[src/rtl/uart_pkg.sv]
// ---------------------------------------------------------------------------
// uart_pkg : shared types and line levels for the transmit-only UART
// Revision : 1.0
// ---------------------------------------------------------------------------
`default_nettype none

package uart_pkg;

  typedef enum logic [2:0] {
    IDLE  = 3'd0,
    ALIGN = 3'd1,
    START = 3'd2,
    DATA  = 3'd3,
    STOP  = 3'd4
  } tx_state_t;

  localparam int DATA_BITS = 8;
  localparam int IDX_W     = $clog2(DATA_BITS);
  localparam logic [IDX_W-1:0] LAST_IDX = IDX_W'(DATA_BITS - 1);

  localparam logic IDLE_LEVEL  = 1'b1;
  localparam logic START_LEVEL = 1'b0;
  localparam logic STOP_LEVEL  = 1'b1;

endpackage

`default_nettype wire

[src/rtl/baud_gen.sv]
// ---------------------------------------------------------------------------
// baud_gen : free-running divider producing a one-clock tick every DIV clocks
// Revision : 1.0
// ---------------------------------------------------------------------------
`default_nettype none

module baud_gen #(
  parameter int CLK_FREQ  = 100_000,
  parameter int BAUD_RATE = 9600
) (
  input  logic clk,
  input  logic reset,
  output logic baud_tick
);

  localparam int DIV   = CLK_FREQ / BAUD_RATE;
  localparam int CNT_W = (DIV < 2) ? 1 : $clog2(DIV);

  generate
    if (DIV < 2) begin : g_div_check
      $error("baud_gen: CLK_FREQ / BAUD_RATE must be at least 2");
    end
  endgenerate

  localparam logic [CNT_W-1:0] CNT_LAST = CNT_W'(DIV - 1);
  localparam logic [CNT_W-1:0] CNT_PRE  = CNT_W'(DIV - 2);

  logic [CNT_W-1:0] cnt;

  // tick is registered one count early so it is high while cnt == DIV-1
  always_ff @(posedge clk or negedge reset) begin
    if (!reset) begin
      cnt       <= '0;
      baud_tick <= 1'b0;
    end else begin
      cnt       <= (cnt == CNT_LAST) ? '0 : cnt + CNT_W'(1);
      baud_tick <= (cnt == CNT_PRE);
    end
  end

endmodule

`default_nettype wire

[src/rtl/uart_tx.sv]
// ---------------------------------------------------------------------------
// uart_tx : 8N1 transmit FSM, LSB-first, advancing only on baud ticks
// Revision : 1.0
// ---------------------------------------------------------------------------
`default_nettype none

module uart_tx
  import uart_pkg::*;
(
  input  logic                 clk,
  input  logic                 reset,
  input  logic                 baud_tick,
  input  logic [DATA_BITS-1:0] data_in,
  input  logic                 send,
  output logic                 tx,
  output logic                 busy
);

  tx_state_t             state;
  logic [DATA_BITS-1:0]  shift;
  logic [IDX_W-1:0]      idx;
  logic [IDX_W-1:0]      next_idx;

  assign next_idx = idx + IDX_W'(1);

  always_ff @(posedge clk or negedge reset) begin
    if (!reset) begin
      state <= IDLE;
      tx    <= IDLE_LEVEL;
      busy  <= 1'b0;
      idx   <= '0;
      shift <= '0;
    end else begin
      case (state)
        IDLE: begin
          tx <= IDLE_LEVEL;
          if (send) begin
            shift <= data_in;
            idx   <= '0;
            busy  <= 1'b1;
            state <= ALIGN;
          end
        end
        // ALIGN absorbs the arbitrary baud phase so every bit is a full DIV long
        ALIGN: begin
          if (baud_tick) begin
            tx    <= START_LEVEL;
            state <= START;
          end
        end
        START: begin
          if (baud_tick) begin
            tx    <= shift[0];
            idx   <= '0;
            state <= DATA;
          end
        end
        DATA: begin
          if (baud_tick) begin
            if (idx == LAST_IDX) begin
              tx    <= STOP_LEVEL;
              state <= STOP;
            end else begin
              idx <= next_idx;
              tx  <= shift[next_idx];
            end
          end
        end
        STOP: begin
          if (baud_tick) begin
            busy  <= 1'b0;
            state <= IDLE;
          end
        end
        default: begin
          tx    <= IDLE_LEVEL;
          busy  <= 1'b0;
          state <= IDLE;
        end
      endcase
    end
  end

endmodule

`default_nettype wire

[src/rtl/uart_tx_top.sv]
// ---------------------------------------------------------------------------
// uart_tx_top : baud generator plus 8N1 transmitter; tick exported for sharing
// Revision : 1.0
// ---------------------------------------------------------------------------
`default_nettype none

module uart_tx_top
  import uart_pkg::*;
#(
  parameter int CLK_FREQ  = 100_000,
  parameter int BAUD_RATE = 9600
) (
  input  logic                 clk,
  input  logic                 reset,
  input  logic [DATA_BITS-1:0] data_in,
  input  logic                 send,
  output logic                 tx,
  output logic                 busy,
  output logic                 baud_tick
);

  baud_gen #(
    .CLK_FREQ  (CLK_FREQ),
    .BAUD_RATE (BAUD_RATE)
  ) u_baud_gen (
    .clk       (clk),
    .reset     (reset),
    .baud_tick (baud_tick)
  );

  uart_tx u_uart_tx (
    .clk       (clk),
    .reset     (reset),
    .baud_tick (baud_tick),
    .data_in   (data_in),
    .send      (send),
    .tx        (tx),
    .busy      (busy)
  );

endmodule

`default_nettype wire

[config.mk]
export PLATFORM = ihp-sg13g2
export DESIGN_NAME = uart_tx_top
export DESIGN_NICKNAME = d
export VERILOG_FILES = /design/src/rtl/uart_pkg.sv /design/src/rtl/baud_gen.sv /design/src/rtl/uart_tx.sv /design/src/rtl/uart_tx_top.sv
export SDC_FILE = /design/constraint.sdc
export NUM_CORES = 1
export LEC_CHECK = 0
export BUFFER_PORTS_ARGS = -buffer_cell sg13g2_buf_2
export CORE_AREA = 18 18 81 84
export CTS_BUF_LIST = sg13g2_buf_8
export DETAILED_ROUTE_END_ITERATION = 7
export DIE_AREA = 0 0 99 102
export PLACE_DENSITY = 0.84
export SYNTH_ARGS = -nofsm -noshare
export SYNTH_HDL_FRONTEND = slang
export SYNTH_HIERARCHICAL = 1
export SYNTH_SLANG_ARGS = --single-unit
[constraint.sdc]
create_clock -name clk -period 0.9 [get_ports clk]
set_clock_uncertainty 0.05 [all_clocks]
set_input_delay 0.18 -clock clk [delete_from_list [all_inputs] [get_ports clk]]
set_output_delay 0.18 -clock clk [all_outputs]
set_load 0.005 [all_outputs]
[ihp-sg13g2_excerpts/config.mk]
# From ihp-sg13g2/config.mk (excerpt)
# A value set with ?= is a default, which the design's own settings replace.
export DONT_USE_CELLS += \
sg13g2_lgcp_1 \
sg13g2_sighold \
sg13g2_slgcp_1 \
sg13g2_dfrbp_2
export IO_PLACER_V ?= Metal2
export IO_PLACER_H ?= Metal3
export MIN_ROUTING_LAYER    ?= Metal2
export MAX_ROUTING_LAYER    ?= Metal5
[ihp-sg13g2_excerpts/tech.lef]
# From ihp-sg13g2/lef/sg13g2_tech.lef (excerpt)
LAYER Metal1
  TYPE ROUTING ;
  DIRECTION HORIZONTAL ;
  PITCH 0.42 ;
  WIDTH 0.16 ;
END Metal1
LAYER Metal2
  TYPE ROUTING ;
  DIRECTION VERTICAL ;
  PITCH 0.48 ;
  WIDTH 0.20 ;
END Metal2
LAYER Metal3
  TYPE ROUTING ;
  DIRECTION HORIZONTAL ;
  PITCH 0.42 ;
  WIDTH 0.20 ;
END Metal3
LAYER Metal4
  TYPE ROUTING ;
  DIRECTION VERTICAL ;
  PITCH 0.48 ;
  WIDTH 0.20 ;
END Metal4
LAYER Metal5
  TYPE ROUTING ;
  DIRECTION HORIZONTAL ;
  PITCH 0.42 ;
  WIDTH 0.20 ;
END Metal5
# From ihp-sg13g2/lef/sg13g2_stdcell.lef (excerpt)
SITE CoreSite
  CLASS CORE ;
  SIZE 0.48 BY 3.78 ;
END CoreSite
[ihp-sg13g2_excerpts/setRC.tcl]
# From ihp-sg13g2/setRC.tcl (excerpt)
# kohm/um and pF/um, for estimates until the routed wires are extracted.
set_layer_rc -layer Metal2 -resistance 2.53519E-03 -capacitance 1.69121E-04
set_layer_rc -layer Metal3 -resistance 1.54329E-03 -capacitance 1.82832E-04
set_layer_rc -layer Metal4 -resistance 6.31424E-04 -capacitance 1.66454E-04
set_layer_rc -layer Metal5 -resistance 6.84051E-04 -capacitance 8.57431E-05
set_wire_rc -signal -resistance 2.07259E-03 -capacitance 1.73072E-04
set_wire_rc -clock -resistance 2.48603E-03 -capacitance 1.44812E-04
[ihp-sg13g2_excerpts/cells.lib]
/* Excerpt of the cell library that the flow read, with its values unchanged. Cells: for some kinds
   of gate, the type with the most instances after synthesis of the first run. It also covers part
   of the worst setup path after layout of the first run. Some of that path's arcs have their delay
   table, with only the index points near the path's slews and loads. Of an arc's conditions, only
   those that set its delay on the path are kept. Other cells, attributes and tables are omitted. */
/* ihp-sg13g2/lib/sg13g2_stdcell_typ_1p20V_25C.lib */
library (sg13g2_stdcell_typ_1p20V_25C) {
  delay_model : table_lookup;
  capacitive_load_unit (1,pf);
  leakage_power_unit : "1pW";
  time_unit : "1ns";
  voltage_unit : "1V";
  input_threshold_pct_fall : 50;
  input_threshold_pct_rise : 50;
  nom_temperature : 25;
  nom_voltage : 1.2;
  output_threshold_pct_fall : 50;
  output_threshold_pct_rise : 50;
  slew_lower_threshold_pct_fall : 20;
  slew_lower_threshold_pct_rise : 20;
  slew_upper_threshold_pct_fall : 80;
  slew_upper_threshold_pct_rise : 80;
  operating_conditions (sg13g2_stdcell_typ_1p20V_25C) {
    process : 1;
    temperature : 25;
    voltage : 1.2;
  }
  lu_table_template (TIMING_DELAY_7x7ds1) {
    variable_1 : input_net_transition;
    variable_2 : total_output_net_capacitance;
  }
  cell (sg13g2_a22oi_1) {
    area : 10.8486;
    pin (Y) {
      direction : "output";
      function : "!((A1*A2)+(B1*B2))";
      max_capacitance : 0.3;
      timing () {
        related_pin : "A1";
        timing_sense : negative_unate;
        timing_type : combinational;
        when : "(A2 * B1)";
        cell_rise (TIMING_DELAY_7x7ds1) {
          index_1 ("0.0186, 0.0966");
          index_2 ("0.001, 0.0234");
          values ( \
            "0.0540753, 0.18555", \
            "0.082028, 0.218856" \
          );
        }
      }
    }
    pin (A1) {
      direction : "input";
      capacitance : 0.00310361;
      rise_capacitance : 0.00308057;
      fall_capacitance : 0.00312665;
    }
    pin (A2) {
      direction : "input";
      capacitance : 0.00309569;
      rise_capacitance : 0.00314706;
      fall_capacitance : 0.00304433;
    }
    pin (B1) {
      direction : "input";
      capacitance : 0.00303787;
      rise_capacitance : 0.00317505;
      fall_capacitance : 0.0029007;
    }
    pin (B2) {
      direction : "input";
      capacitance : 0.00301539;
      rise_capacitance : 0.00307879;
      fall_capacitance : 0.002952;
    }
  }
  cell (sg13g2_buf_2) {
    area : 9.072;
    pin (X) {
      direction : "output";
      function : "A";
      max_capacitance : 0.6;
      timing () {
        related_pin : "A";
        timing_sense : positive_unate;
        timing_type : combinational;
        cell_rise (TIMING_DELAY_7x7ds1) {
          index_1 ("0.0186, 0.0966");
          index_2 ("0.001, 0.0468");
          values ( \
            "0.0560683, 0.126202", \
            "0.0935084, 0.164723" \
          );
        }
      }
    }
    pin (A) {
      direction : "input";
      capacitance : 0.00261926;
      rise_capacitance : 0.002663;
      fall_capacitance : 0.00257552;
    }
  }
  cell (sg13g2_dfrbpq_1) {
    area : 48.9888;
    cell_leakage_power : 510.516;
    pin (Q) {
      direction : "output";
      function : "IQ";
      max_capacitance : 0.3;
    }
    pin (CLK) {
      direction : "input";
      capacitance : 0.00276968;
      rise_capacitance : 0.00296935;
      fall_capacitance : 0.00253673;
    }
    pin (D) {
      direction : "input";
      capacitance : 0.00141962;
      rise_capacitance : 0.00140953;
      fall_capacitance : 0.00142972;
    }
    pin (RESET_B) {
      direction : "input";
      capacitance : 0.00508666;
      rise_capacitance : 0.00509659;
      fall_capacitance : 0.00507838;
    }
    ff (IQ,IQN) {
      clear : "RESET_B'";
      clocked_on : "CLK";
      next_state : "D";
    }
  }
  cell (sg13g2_dfrbpq_2) {
    area : 50.8032;
    pin (Q) {
      direction : "output";
      function : "IQ";
      max_capacitance : 0.6;
      timing () {
        related_pin : "CLK";
        timing_sense : non_unate;
        timing_type : rising_edge;
        cell_rise (TIMING_DELAY_7x7ds1) {
          index_1 ("0.0186, 0.0966");
          index_2 ("0.001, 0.0468, 0.078");
          values ( \
            "0.167479, 0.239245, 0.282804", \
            "0.205028, 0.276785, 0.320311" \
          );
        }
      }
    }
    pin (CLK) {
      direction : "input";
      capacitance : 0.00277906;
      rise_capacitance : 0.00297907;
      fall_capacitance : 0.00254571;
    }
    pin (D) {
      direction : "input";
      capacitance : 0.00142328;
      rise_capacitance : 0.00141333;
      fall_capacitance : 0.00143324;
    }
    pin (RESET_B) {
      direction : "input";
      capacitance : 0.00513072;
      rise_capacitance : 0.00514108;
      fall_capacitance : 0.00512209;
    }
    ff (IQ,IQN) {
      clear : "RESET_B'";
      clocked_on : "CLK";
      next_state : "D";
    }
  }
  cell (sg13g2_nand3_1) {
    area : 9.072;
    cell_leakage_power : 87.1848;
    pin (Y) {
      direction : "output";
      function : "!(A*B*C)";
      max_capacitance : 0.3;
    }
    pin (A) {
      direction : "input";
      capacitance : 0.00287977;
      rise_capacitance : 0.00291574;
      fall_capacitance : 0.0028438;
    }
    pin (B) {
      direction : "input";
      capacitance : 0.00300949;
      rise_capacitance : 0.00311491;
      fall_capacitance : 0.00290407;
    }
    pin (C) {
      direction : "input";
      capacitance : 0.00297917;
      rise_capacitance : 0.00310025;
      fall_capacitance : 0.00285809;
    }
  }
  cell (sg13g2_nand4_1) {
    area : 10.8864;
    pin (Y) {
      direction : "output";
      function : "!(A*B*C*D)";
      max_capacitance : 0.3;
      timing () {
        related_pin : "A";
        timing_sense : negative_unate;
        timing_type : combinational;
        cell_fall (TIMING_DELAY_7x7ds1) {
          index_1 ("0.0186, 0.0966");
          index_2 ("0.001, 0.0234");
          values ( \
            "0.0571422, 0.23621", \
            "0.0832838, 0.269501" \
          );
        }
      }
    }
    pin (A) {
      direction : "input";
      capacitance : 0.00287103;
      rise_capacitance : 0.00290247;
      fall_capacitance : 0.00283958;
    }
    pin (B) {
      direction : "input";
      capacitance : 0.00301034;
      rise_capacitance : 0.00310698;
      fall_capacitance : 0.00291369;
    }
    pin (C) {
      direction : "input";
      capacitance : 0.00302907;
      rise_capacitance : 0.00313842;
      fall_capacitance : 0.00291972;
    }
    pin (D) {
      direction : "input";
      capacitance : 0.00299934;
      rise_capacitance : 0.00312127;
      fall_capacitance : 0.00287742;
    }
  }
  cell (sg13g2_o21ai_1) {
    area : 9.072;
    cell_leakage_power : 126.64;
    pin (Y) {
      direction : "output";
      function : "!((A1+A2)*B1)";
      max_capacitance : 0.3;
      timing () {
        related_pin : "B1";
        timing_sense : negative_unate;
        timing_type : combinational;
        when : "(!A1 * A2)";
        cell_rise (TIMING_DELAY_7x7ds1) {
          index_1 ("0.0186, 0.0966");
          index_2 ("0.001, 0.0234");
          values ( \
            "0.0262113, 0.103863", \
            "0.049992, 0.147256" \
          );
        }
      }
    }
    pin (A1) {
      direction : "input";
      capacitance : 0.00337155;
      rise_capacitance : 0.00346418;
      fall_capacitance : 0.00327892;
    }
    pin (A2) {
      direction : "input";
      capacitance : 0.0033406;
      rise_capacitance : 0.00352754;
      fall_capacitance : 0.00315366;
    }
    pin (B1) {
      direction : "input";
      capacitance : 0.00320963;
      rise_capacitance : 0.00329962;
      fall_capacitance : 0.00311964;
    }
  }
}
# [Use of the excerpt's cells after synthesis of the first run]
[synth_cells_by_type] lib_cell="dfrbpq_1" count=21 total_area_um2=1028.8
[synth_cells_by_type] lib_cell="o21ai_1" count=11 total_area_um2=99.8
[synth_cells_by_type] lib_cell="nand3_1" count=9 total_area_um2=81.6
[synth_cells_by_type] lib_cell="a22oi_1" count=5 total_area_um2=54.2
[synth_cells_by_type] lib_cell="nand4_1" count=3 total_area_um2=32.7
[synth_cells_by_type] lib_cell="buf_2" count=1 total_area_um2=9.1
[synth_cells_by_type] lib_cell="types not in the excerpt (20)" count=61 total_area_um2=616.9
[synth_cells_by_type] lib_cell="total" count=111 total_area_um2=1923.1

# [Worst setup path after layout of the first run, arc by arc]
# With extracted wires. A load is pins plus wire; the timer also models wire resistance, so a delay can differ from the table's value at that load.
[layout_path_start] kind="register to register" launch_clock_arrival_ns=0.1392
[layout_path_arcs] lib_cell="dfrbpq_2" pins="CLK to Q" edges="rise to rise" wire_delay_in_ns=0.0000 in_slew_ns=0.0266 fanout=5 load_pF=0.0258 cell_delay_ns=0.2100
[layout_path_arcs] lib_cell="buf_8" pins="A to X" edges="rise to rise" wire_delay_in_ns=0.0004 in_slew_ns=0.0638 fanout=8 load_pF=0.0346 cell_delay_ns=0.0908
[layout_path_arcs] lib_cell="o21ai_1" pins="B1 to Y" edges="rise to fall" wire_delay_in_ns=0.0005 in_slew_ns=0.0315 fanout=1 load_pF=0.0065 cell_delay_ns=0.0580
[layout_path_arcs] lib_cell="o21ai_1" pins="B1 to Y" edges="fall to rise" wire_delay_in_ns=0.0001 in_slew_ns=0.0605 fanout=1 load_pF=0.0037 cell_delay_ns=0.0498
[layout_path_arcs] lib_cell="buf_2" pins="A to X" edges="rise to rise" wire_delay_in_ns=0.0000 in_slew_ns=0.0748 fanout=4 load_pF=0.0184 cell_delay_ns=0.1097
[layout_path_arcs] lib_cell="nand4_1" pins="A to Y" edges="rise to fall" wire_delay_in_ns=0.0004 in_slew_ns=0.0490 fanout=1 load_pF=0.0041 cell_delay_ns=0.0928
[layout_path_arcs] lib_cell="a22oi_1" pins="A1 to Y" edges="fall to rise" wire_delay_in_ns=0.0000 in_slew_ns=0.0853 fanout=1 load_pF=0.0026 cell_delay_ns=0.0880
[layout_capture] t_arrival_ns=0.8396 required_time_ns=0.8589 slack_ns=0.0192

==> results of run 1 <==
==> timing repair <==
item / 4_1_cts / 5_1_grt
hold buffers: 0 / 0
setup buffers: 2 / 1
pin swaps: 2 / 2
endpoints found under the setup margin: 12 / 5
resized for setup: 6 / 3
gates cloned: 0 / 0
endpoints found under the hold margin: 0 / 0
==> cells in the mapped netlist <==
library cell and n:
o21ai_1 11, and2_1 2, nand2_2 1, dfrbpq_1 21, buf_8 1, nor2b_1 5, a22oi_1 5, nand2b_2 1
a21oi_1 5, and3_1 1, a21o_1 3, nor3_1 2, nand3b_1 1, nor2_1 7, inv_1 9, or2_1 2
nand4_1 3, xnor2_1 1, nand2_1 5, or4_1 1, nand2b_1 3, mux2_1 8, inv_2 1, buf_2 1
nand3_1 9, buf_1 2
==> state kept, by name, indices dropped and copies added, names as in the netlist <==
name	flops
u_uart_tx/shift	8
u_uart_tx/busy	1
u_uart_tx/tx	1
u_uart_tx/state	3
u_uart_tx/idx	3
u_baud_gen/cnt	4
u_baud_gen/baud_tick	1
==> power groups by stage <==
stage	registers (mW)	logic (mW)	clock network, mW
global route	1.32	0.112	0.707
CTS	1.31	0.0997	0.665
floorplan	1.31	0.0562	0
detailed placement	1.32	0.0987	0
global placement	1.32	0.0937	0
finish	1.31	0.0991	0.653
==> worst max path at each step <==
stage	startpoint	endpoint	slack, ps
5_1_grt	u_uart_tx/state[0]	u_uart_tx/idx[0]	-60
3_5_place_dp	u_uart_tx/state[0]	u_uart_tx/idx[1]	-50
4_1_cts	u_uart_tx/state[0]	u_uart_tx/idx[1]	20
2_1_floorplan	u_uart_tx/state[0]	u_uart_tx/idx[1]	4
6_report	u_uart_tx/state[1]	u_uart_tx/idx[2]	20
3_3_place_gp	u_uart_tx/state[0]	u_uart_tx/idx[1]	-8
==> stage by stage <==
stage	instance area [um^2]	TNS (ps)	instances	power (mW)
floorplan	1920	0	111	1.37
global placement	2110	-11.3	135	1.41
detailed placement	2110	-343	135	1.42
CTS	2300	0	145	2.08
global route	2310	-199	146	2.14
finish	2310	0	146	2.07
==> final cells by class <==
class / count / area [um^2] / area share [%]
flip-flops and latches: 21 / 1040 / 44.9
multi-input cells: 76 / 797 / 34.5
repair buffers: 31 / 287 / 12.4
clock buffers: 5 / 118 / 5.10
inverters: 10 / 56.2 / 2.43
clock inverters: 3 / 16.3 / 0.706
==> logic make-up (layout without fill, tap and decap cells) <==
| family | after synthesis | after routing | synth area share, % |
|---|---|---|---|
| DFF | 21 | 21 | 53.5 |
| buffers and inverters | 14 | 49 | 5.38 |
| muxes | 8 | 8 | 7.55 |
| and+or+nand+nor | 43 | 43 | 20.5 |
| xor gates and xnor gates | 1 | 1 | 0.755 |
| AOI/OAI and AO/OA | 24 | 24 | 12.3 |
==> worst reg2reg max path: stages, from the launching register on <==
cell      delay [ps]
dfrbpq_2         210
buf_8             90
o21ai_1           60
o21ai_1           50
buf_2            110
nand4_1           90
a22oi_1           90
==> routing by layer <==
| metal | up-vias | GRT usage (%) | share of wire, % |
|---|---|---|---|
| Metal5 | - | 0 | 0 |
| Metal4 | 0 | 0 | 5.3 |
| Metal3 | 36 | 7.17 | 39 |
| Metal2 | 407 | 12.8 | 55 |
| Metal1 | 474 | - | - |
==> key figures, run 1 <==
Routing
  – DRT iter0 DRCs: 81
  – DR vias: around 900
  – DR WL/cell: between 20 and 25 um
  – Final wirelength: ~3200 um
  – ANT nets after route: 0
  – WL Metal4: 169 um
  – Metal3 wire length: between 1000 and 1500 um
  – Metal2 WL: 1780 um
  – DRC: 0
  – Vias/cell: between 6 and 7
  – Drt pass-1 iters: 4

Setup path
  – Crit Path Category: flop to flop
  – Register-to-Register Path Depth: 6
  – Max Fanout on Critical Path: 8
  – CP endpoint kind: flop
  – Top delay family on crit path: flip-flops
  – FF-to-FF End: u_uart_tx/idx[2]
  – CP max stage delay: about 210 ps
  – Crit path required time: between 800 and 900 ps
  – Crit path buf inv count: 2
  – R2R setup slack: between 15 and 20 ps
  – Worst Path Arrival: ~840 ps
  – Critical path depth: 6
  – Worst r2r src: u_uart_tx/state[1]
  – Critical path, cell by cell: buf_8 -> o21ai_1 -> o21ai_1 -> buf_2 -> nand4_1 -> a22oi_1
  – Slowest CP cell: dfrbpq_2
  – Startpoint Class: flop
  – Most used cell, CP: o21ai_1

Synthesis
  – #FFs+latches synth: 21
  – Count of cell types in the netlist: 26
  – Top cell type's share of synthesized area: a little over half
  – Seq/Total Area, Yosys: between 50% and 60%
  – Top cell type by total area after synthesis: dfrbpq_1
  – Synth Instances: approximately 110
  – Synth top area cells: dfrbpq_1, mux2_1, o21ai_1, nand3_1, a22oi_1
  – Syn avg cell area: ~17 um^2
  – Ys Warns: 5
  – Mapped cell area: 0.00192 mm^2
  – Synthesized Nets: ~120

Power and ir drop
  – Sequential power share: 63.6%
  – Clk pwr share: 31.6%
  – Net Sw Frac: between 10% and 20%
  – Cell Int Power: 1.77 mW
  – Combinational power share: approximately 4.8%
  – Switching pwr: 0.299 mW
  – Max IR drop VDD: slightly below 8 mV
  – Lkg Pwr: about 120 nW
  – PwrDens: about 890 mW/mm^2

Cells and area
  – Diodes inserted: 0
  – Layout Utilization: ~58%
  – Fillers: between 200 and 250
  – Layout cell share with drive strength beyond 1: around 23%
  – P&R area growth vs syn: 20.2%
  – Commonest cells after routing, fill and taps aside: buf_2, dfrbpq_1, buf_1
  – Nets: around 160

Job
  – Max Cap Violations: 0

Min path
  – Worst Hold Path EP: u_uart_tx/shift[7]
  – Hold depth: 2
  – Hold wc startpoint: data_in[7]
  – Hold WC Path Type: primary input to flop

Clock tree
  – TritonCTS sink count: 21
  – CTS Buf Count: 5
  – H-tree Lvls: 2
  – CTS tree: built
  – Clock-pin transition on the worst setup and hold timing paths: roughly 30 ps
  – Root Driver: buf_8
  – Clock buffer depth: 2
  – Worst-Skew Late Latency: 140 ps

Global route
  – Final global-route overflow total: 0
  – Pin count of the biggest net entering global routing: 9
  – Initial antenna violation count: 0
  – Vias in the first global route: approximately 880
  – Total track usage: approximately 5%
  – Wire length of the first global-routing pass: roughly 5300 um

STA
  – Tmin final: 881 ps
  – # setup viols final: 0
  – Slew @ Worst Pin: 135 ps
  – Hold_ws: 182 ps
  – RSZ-0062 raised after global routing: true
  – Setup WS post-layout: slightly below 20 ps
  – Slew HR: approximately 95%
  – Slew Viols, Final: 0
  – Max-fanout violation count: 0
  – Final Hold Fails: 0
  – Final cycle utilization of the critical path: a little over nine tenths
  – Max Fclk: around 1100 MHz

Die
  – Initial Utilization: between 40% and 50%
  – Chip height: between 100 and 150 um
  – Core Region: roughly 0.004 mm^2
  – # rows: 17
  – Tap Cells: 0
  – # IOs: 14
  – DIE AREA: a little over 0.01 mm^2
  – Die X: 99 um

Run status
  – Status: finished clean

Place
  – Port Buffers: 13
  – GP Congestion: ~0.47
  – DPL Wire Length: between 2000 and 2500 um
  – Dpl ws: -49.3 ps
Power figures use the tool's default switching activity.
==> run 2, diff against run 1 <==
- CELL_PAD_IN_SITES_DETAIL_PLACEMENT: default -> 1
- CELL_PAD_IN_SITES_GLOBAL_PLACEMENT: default -> 2
- CORE_AREA: 18 18 81 84 -> default
- CORE_UTILIZATION: default -> 36
- DIE_AREA: 0 0 99 102 -> default
- MAX_ROUTING_LAYER: default -> Metal4
- PLACE_DENSITY: 0.84 -> 0.89
==> run 2 against run 1 <==
Against the previous run:
- highest routed layer unchanged
- via count fell by 3.5%
- register-to-register slack got worse by 40 ps
- maximum frequency fell by 4.0%
- sequential share of layout area rose by 0.52 points
- die area rose by 16%
- cell count fell by 2.1%
- setup slack got worse by 36 ps
- the flow now finishes with violations (negative setup slack)
- combinational power rose by 0.8%
- wire length rose by 13%
- worst hold slack barely moved
- critical path depth fell by 1
- non-clock buffer count fell by 3
==> key figures, run 2 (synthesis results as in run 1) <==
STA
  – Hold_ws: 182 ps (-0.0800 ps)
  – RSZ-0062 raised after global routing: true
  – Final cycle utilization of the critical path: 102% (+4.1 points)
  – Final Hold Fails: 0 (unchanged)
  – Tmin final: 917 ps (+36.5 ps)
  – Setup WS post-layout: -17.2 ps (-36.5 ps)
  – Slew Viols, Final: 0 (unchanged)
  – # setup viols final: 1 (+1)
  – Max Fclk: 1090 MHz (-4.0%)
  – Max-fanout violation count: 0 (unchanged)
  – Slew @ Worst Pin: 174 ps (+39.3 ps)
  – Slew HR: 93.1% (-1.6 points)

Cells and area
  – Register area: 0.00103 mm^2 (-0.35%)
  – Max FFs per register: 8 (unchanged)
  – Fillers: 345 (+54%)
  – Largest Register: u_uart_tx/shift
  – Commonest non-fill, non-tap cell in the layout: buf_2
  – Biggest regs: u_uart_tx/shift x8, u_baud_gen/cnt x4
  – Layout cell share with drive strength beyond 1: 23.1% (+0.47 points)
  – Layout Utilization: 46.2% (-11 points)
  – Fin cells: 143 (-2.1%)
  – Nets: 153 (-1.9%)
  – P&R area growth vs syn: 18.4%
  – Multi-input gate area: 793 um^2 (-0.46%)
  – Commonest cells after routing, fill and taps aside: buf_2, dfrbpq_1, inv_1
  – Diodes inserted: 0 (unchanged)

Place
  – GP Congestion: 0.567 (+20%)
  – Port Buffers: 13 (unchanged)
  – Dpl cells: 131 (-3.0%)
  – DPL Wire Length: 2770 um (+15%)

Routing
  – Metal2 WL: 2050 um (+15%)
  – DRC: 0 (unchanged)
  – Metal3 wire length: 1550 um (+23%)
  – WL Metal4: 37 um (-78%)
  – ANT nets after route: 0 (unchanged)
  – Vias/cell: 6.19 (-1.5%)
  – Final wirelength: 3640 um (+13%)
  – DRT iter0 DRCs: 35 (-57%)
  – DR WL/cell: 25.4 um (+16%)
  – Highest routed layer: Metal4
  – DR vias: 885 (-3.5%)
  – Drt pass-1 iters: 4 (unchanged)

Setup path
  – Max Fanout on Critical Path: 6 (-2)
  – Crit Path Category: flop to flop
  – Worst r2r src: u_uart_tx/state[0]
  – Crit path required time: 860 ps (about the same)
  – CP endpoint kind: flop
  – R2R setup slack: -20 ps (-40 ps)
  – Worst Path Arrival: 870 ps (+30 ps)
  – Startpoint Class: flop
  – Register-to-Register Path Depth: 5 (-1)
  – Crit path launch: u_uart_tx/state[0]

Global route
  – Final global-route overflow total: 0 (unchanged)
  – Total track usage: 6.35% (+1.5 points)
  – Pin count of the biggest net entering global routing: 9 (unchanged)
  – Initial antenna violation count: 0 (unchanged)
  – Vias in the first global route: 942 (+7.7%)
  – Wire length of the first global-routing pass: 5980 um (+12%)

Run status
  – Status: complete, but fails checks
  – Failing checks: negative setup slack

Min path
  – Hold wc startpoint: data_in[0]
  – Hold depth: 2 (unchanged)
  – Hold WC Path Type: primary input to flop

Job
  – Max Cap Violations: 0 (unchanged)

Clock tree
  – Clock buffer depth: 2 (unchanged)
  – CTS hold repair buffers: 0 (unchanged)
  – CTS tree: built
  – Root Driver: buf_8
  – CTS Buf Count: 5 (unchanged)
  – Worst-Skew Late Latency: 140 ps (about the same)
  – Clock-pin transition on the worst setup and hold timing paths: 30 ps (about the same)
  – TritonCTS sink count: 21 (unchanged)
  – H-tree Lvls: 2 (unchanged)

Die
  – Tap Cells: 0 (unchanged)
  – # IOs: 14 (unchanged)
  – Chip height: 108 um (+6.0%)
  – DIE AREA: 0.0117 mm^2 (+16%)
  – Initial Utilization: 39.0% (-9.0 points)
  – Die X: 108 um (+9.2%)
  – Core Region: 0.00493 mm^2 (+23%)
  – # rows: 18 (+1)

Power and ir drop
  – PwrDens: 912 mW/mm^2 (+2.1%)
  – Max IR drop VDD: 8.06 mV (+2.0%)
  – Lkg Pwr: 165 nW (+38%)
[run 2: cell type report]
type                    count  area share, %
multi-input cells          76           34.8
flip-flops and latches     21           45.4
repair buffers             28           11.2
clock inverters             3          0.717
inverters                  10           2.63
clock buffers               5           5.18
[run 2: critical path, cell delays in order, from the launching register on]
cell and delay (ps):
dfrbpq_2 200, or2_1 120, o21ai_1 90, buf_2 120, nand4_1 100, a22oi_1 100
[run 2: metrics by stage]
| step | setup WS, ps | power (mW) | instance area (um^2) | TNS (ps) |
|---|---|---|---|---|
| floorplan | 4.20 | 1.37 | 1920 | 0 |
| global placement | 3.53 | 1.41 | 2100 | 0 |
| detailed placement | -69.9 | 1.42 | 2100 | -155 |
| CTS | -9.01 | 2.10 | 2250 | -9.01 |
| global route | -70.8 | 2.15 | 2280 | -264 |
| finish | -17.2 | 2.08 | 2280 | -17.2 |
[run 2: metal layers]
layer | GRT usage, % | up-vias
Metal5 | - | -
Metal4 | 0 | 0
Metal3 | 7.04 | 8
Metal2 | 11.8 | 413
Metal1 | - | 464
[run 2: final timing paths]
kind	endpoint
max in group asynchronous	u_baud_gen/baud_tick
min	u_uart_tx/shift[0]
max reg2reg	u_uart_tx/idx[2]
min in group asynchronous	u_baud_gen/cnt[1]
min reg2reg	u_baud_gen/baud_tick
max	u_uart_tx/idx[2]
[run 2: timing repair]
action,CTS,global route
gates resized for setup,5,3
gates cloned,0,0
setup endpoints to repair,4,7
pin swaps,1,4
setup buffers,1,3
[run 2: power breakdown]
| part | total, mW | internal (mW) | switching (mW) |
|---|---|---|---|
| logic | 0.0999 | 0.0563 | 0.0436 |
| registers | 1.31 | 1.29 | 0.0241 |
| clock network | 0.666 | 0.419 | 0.246 |
| total | 2.08 | 1.76 | 0.314 |
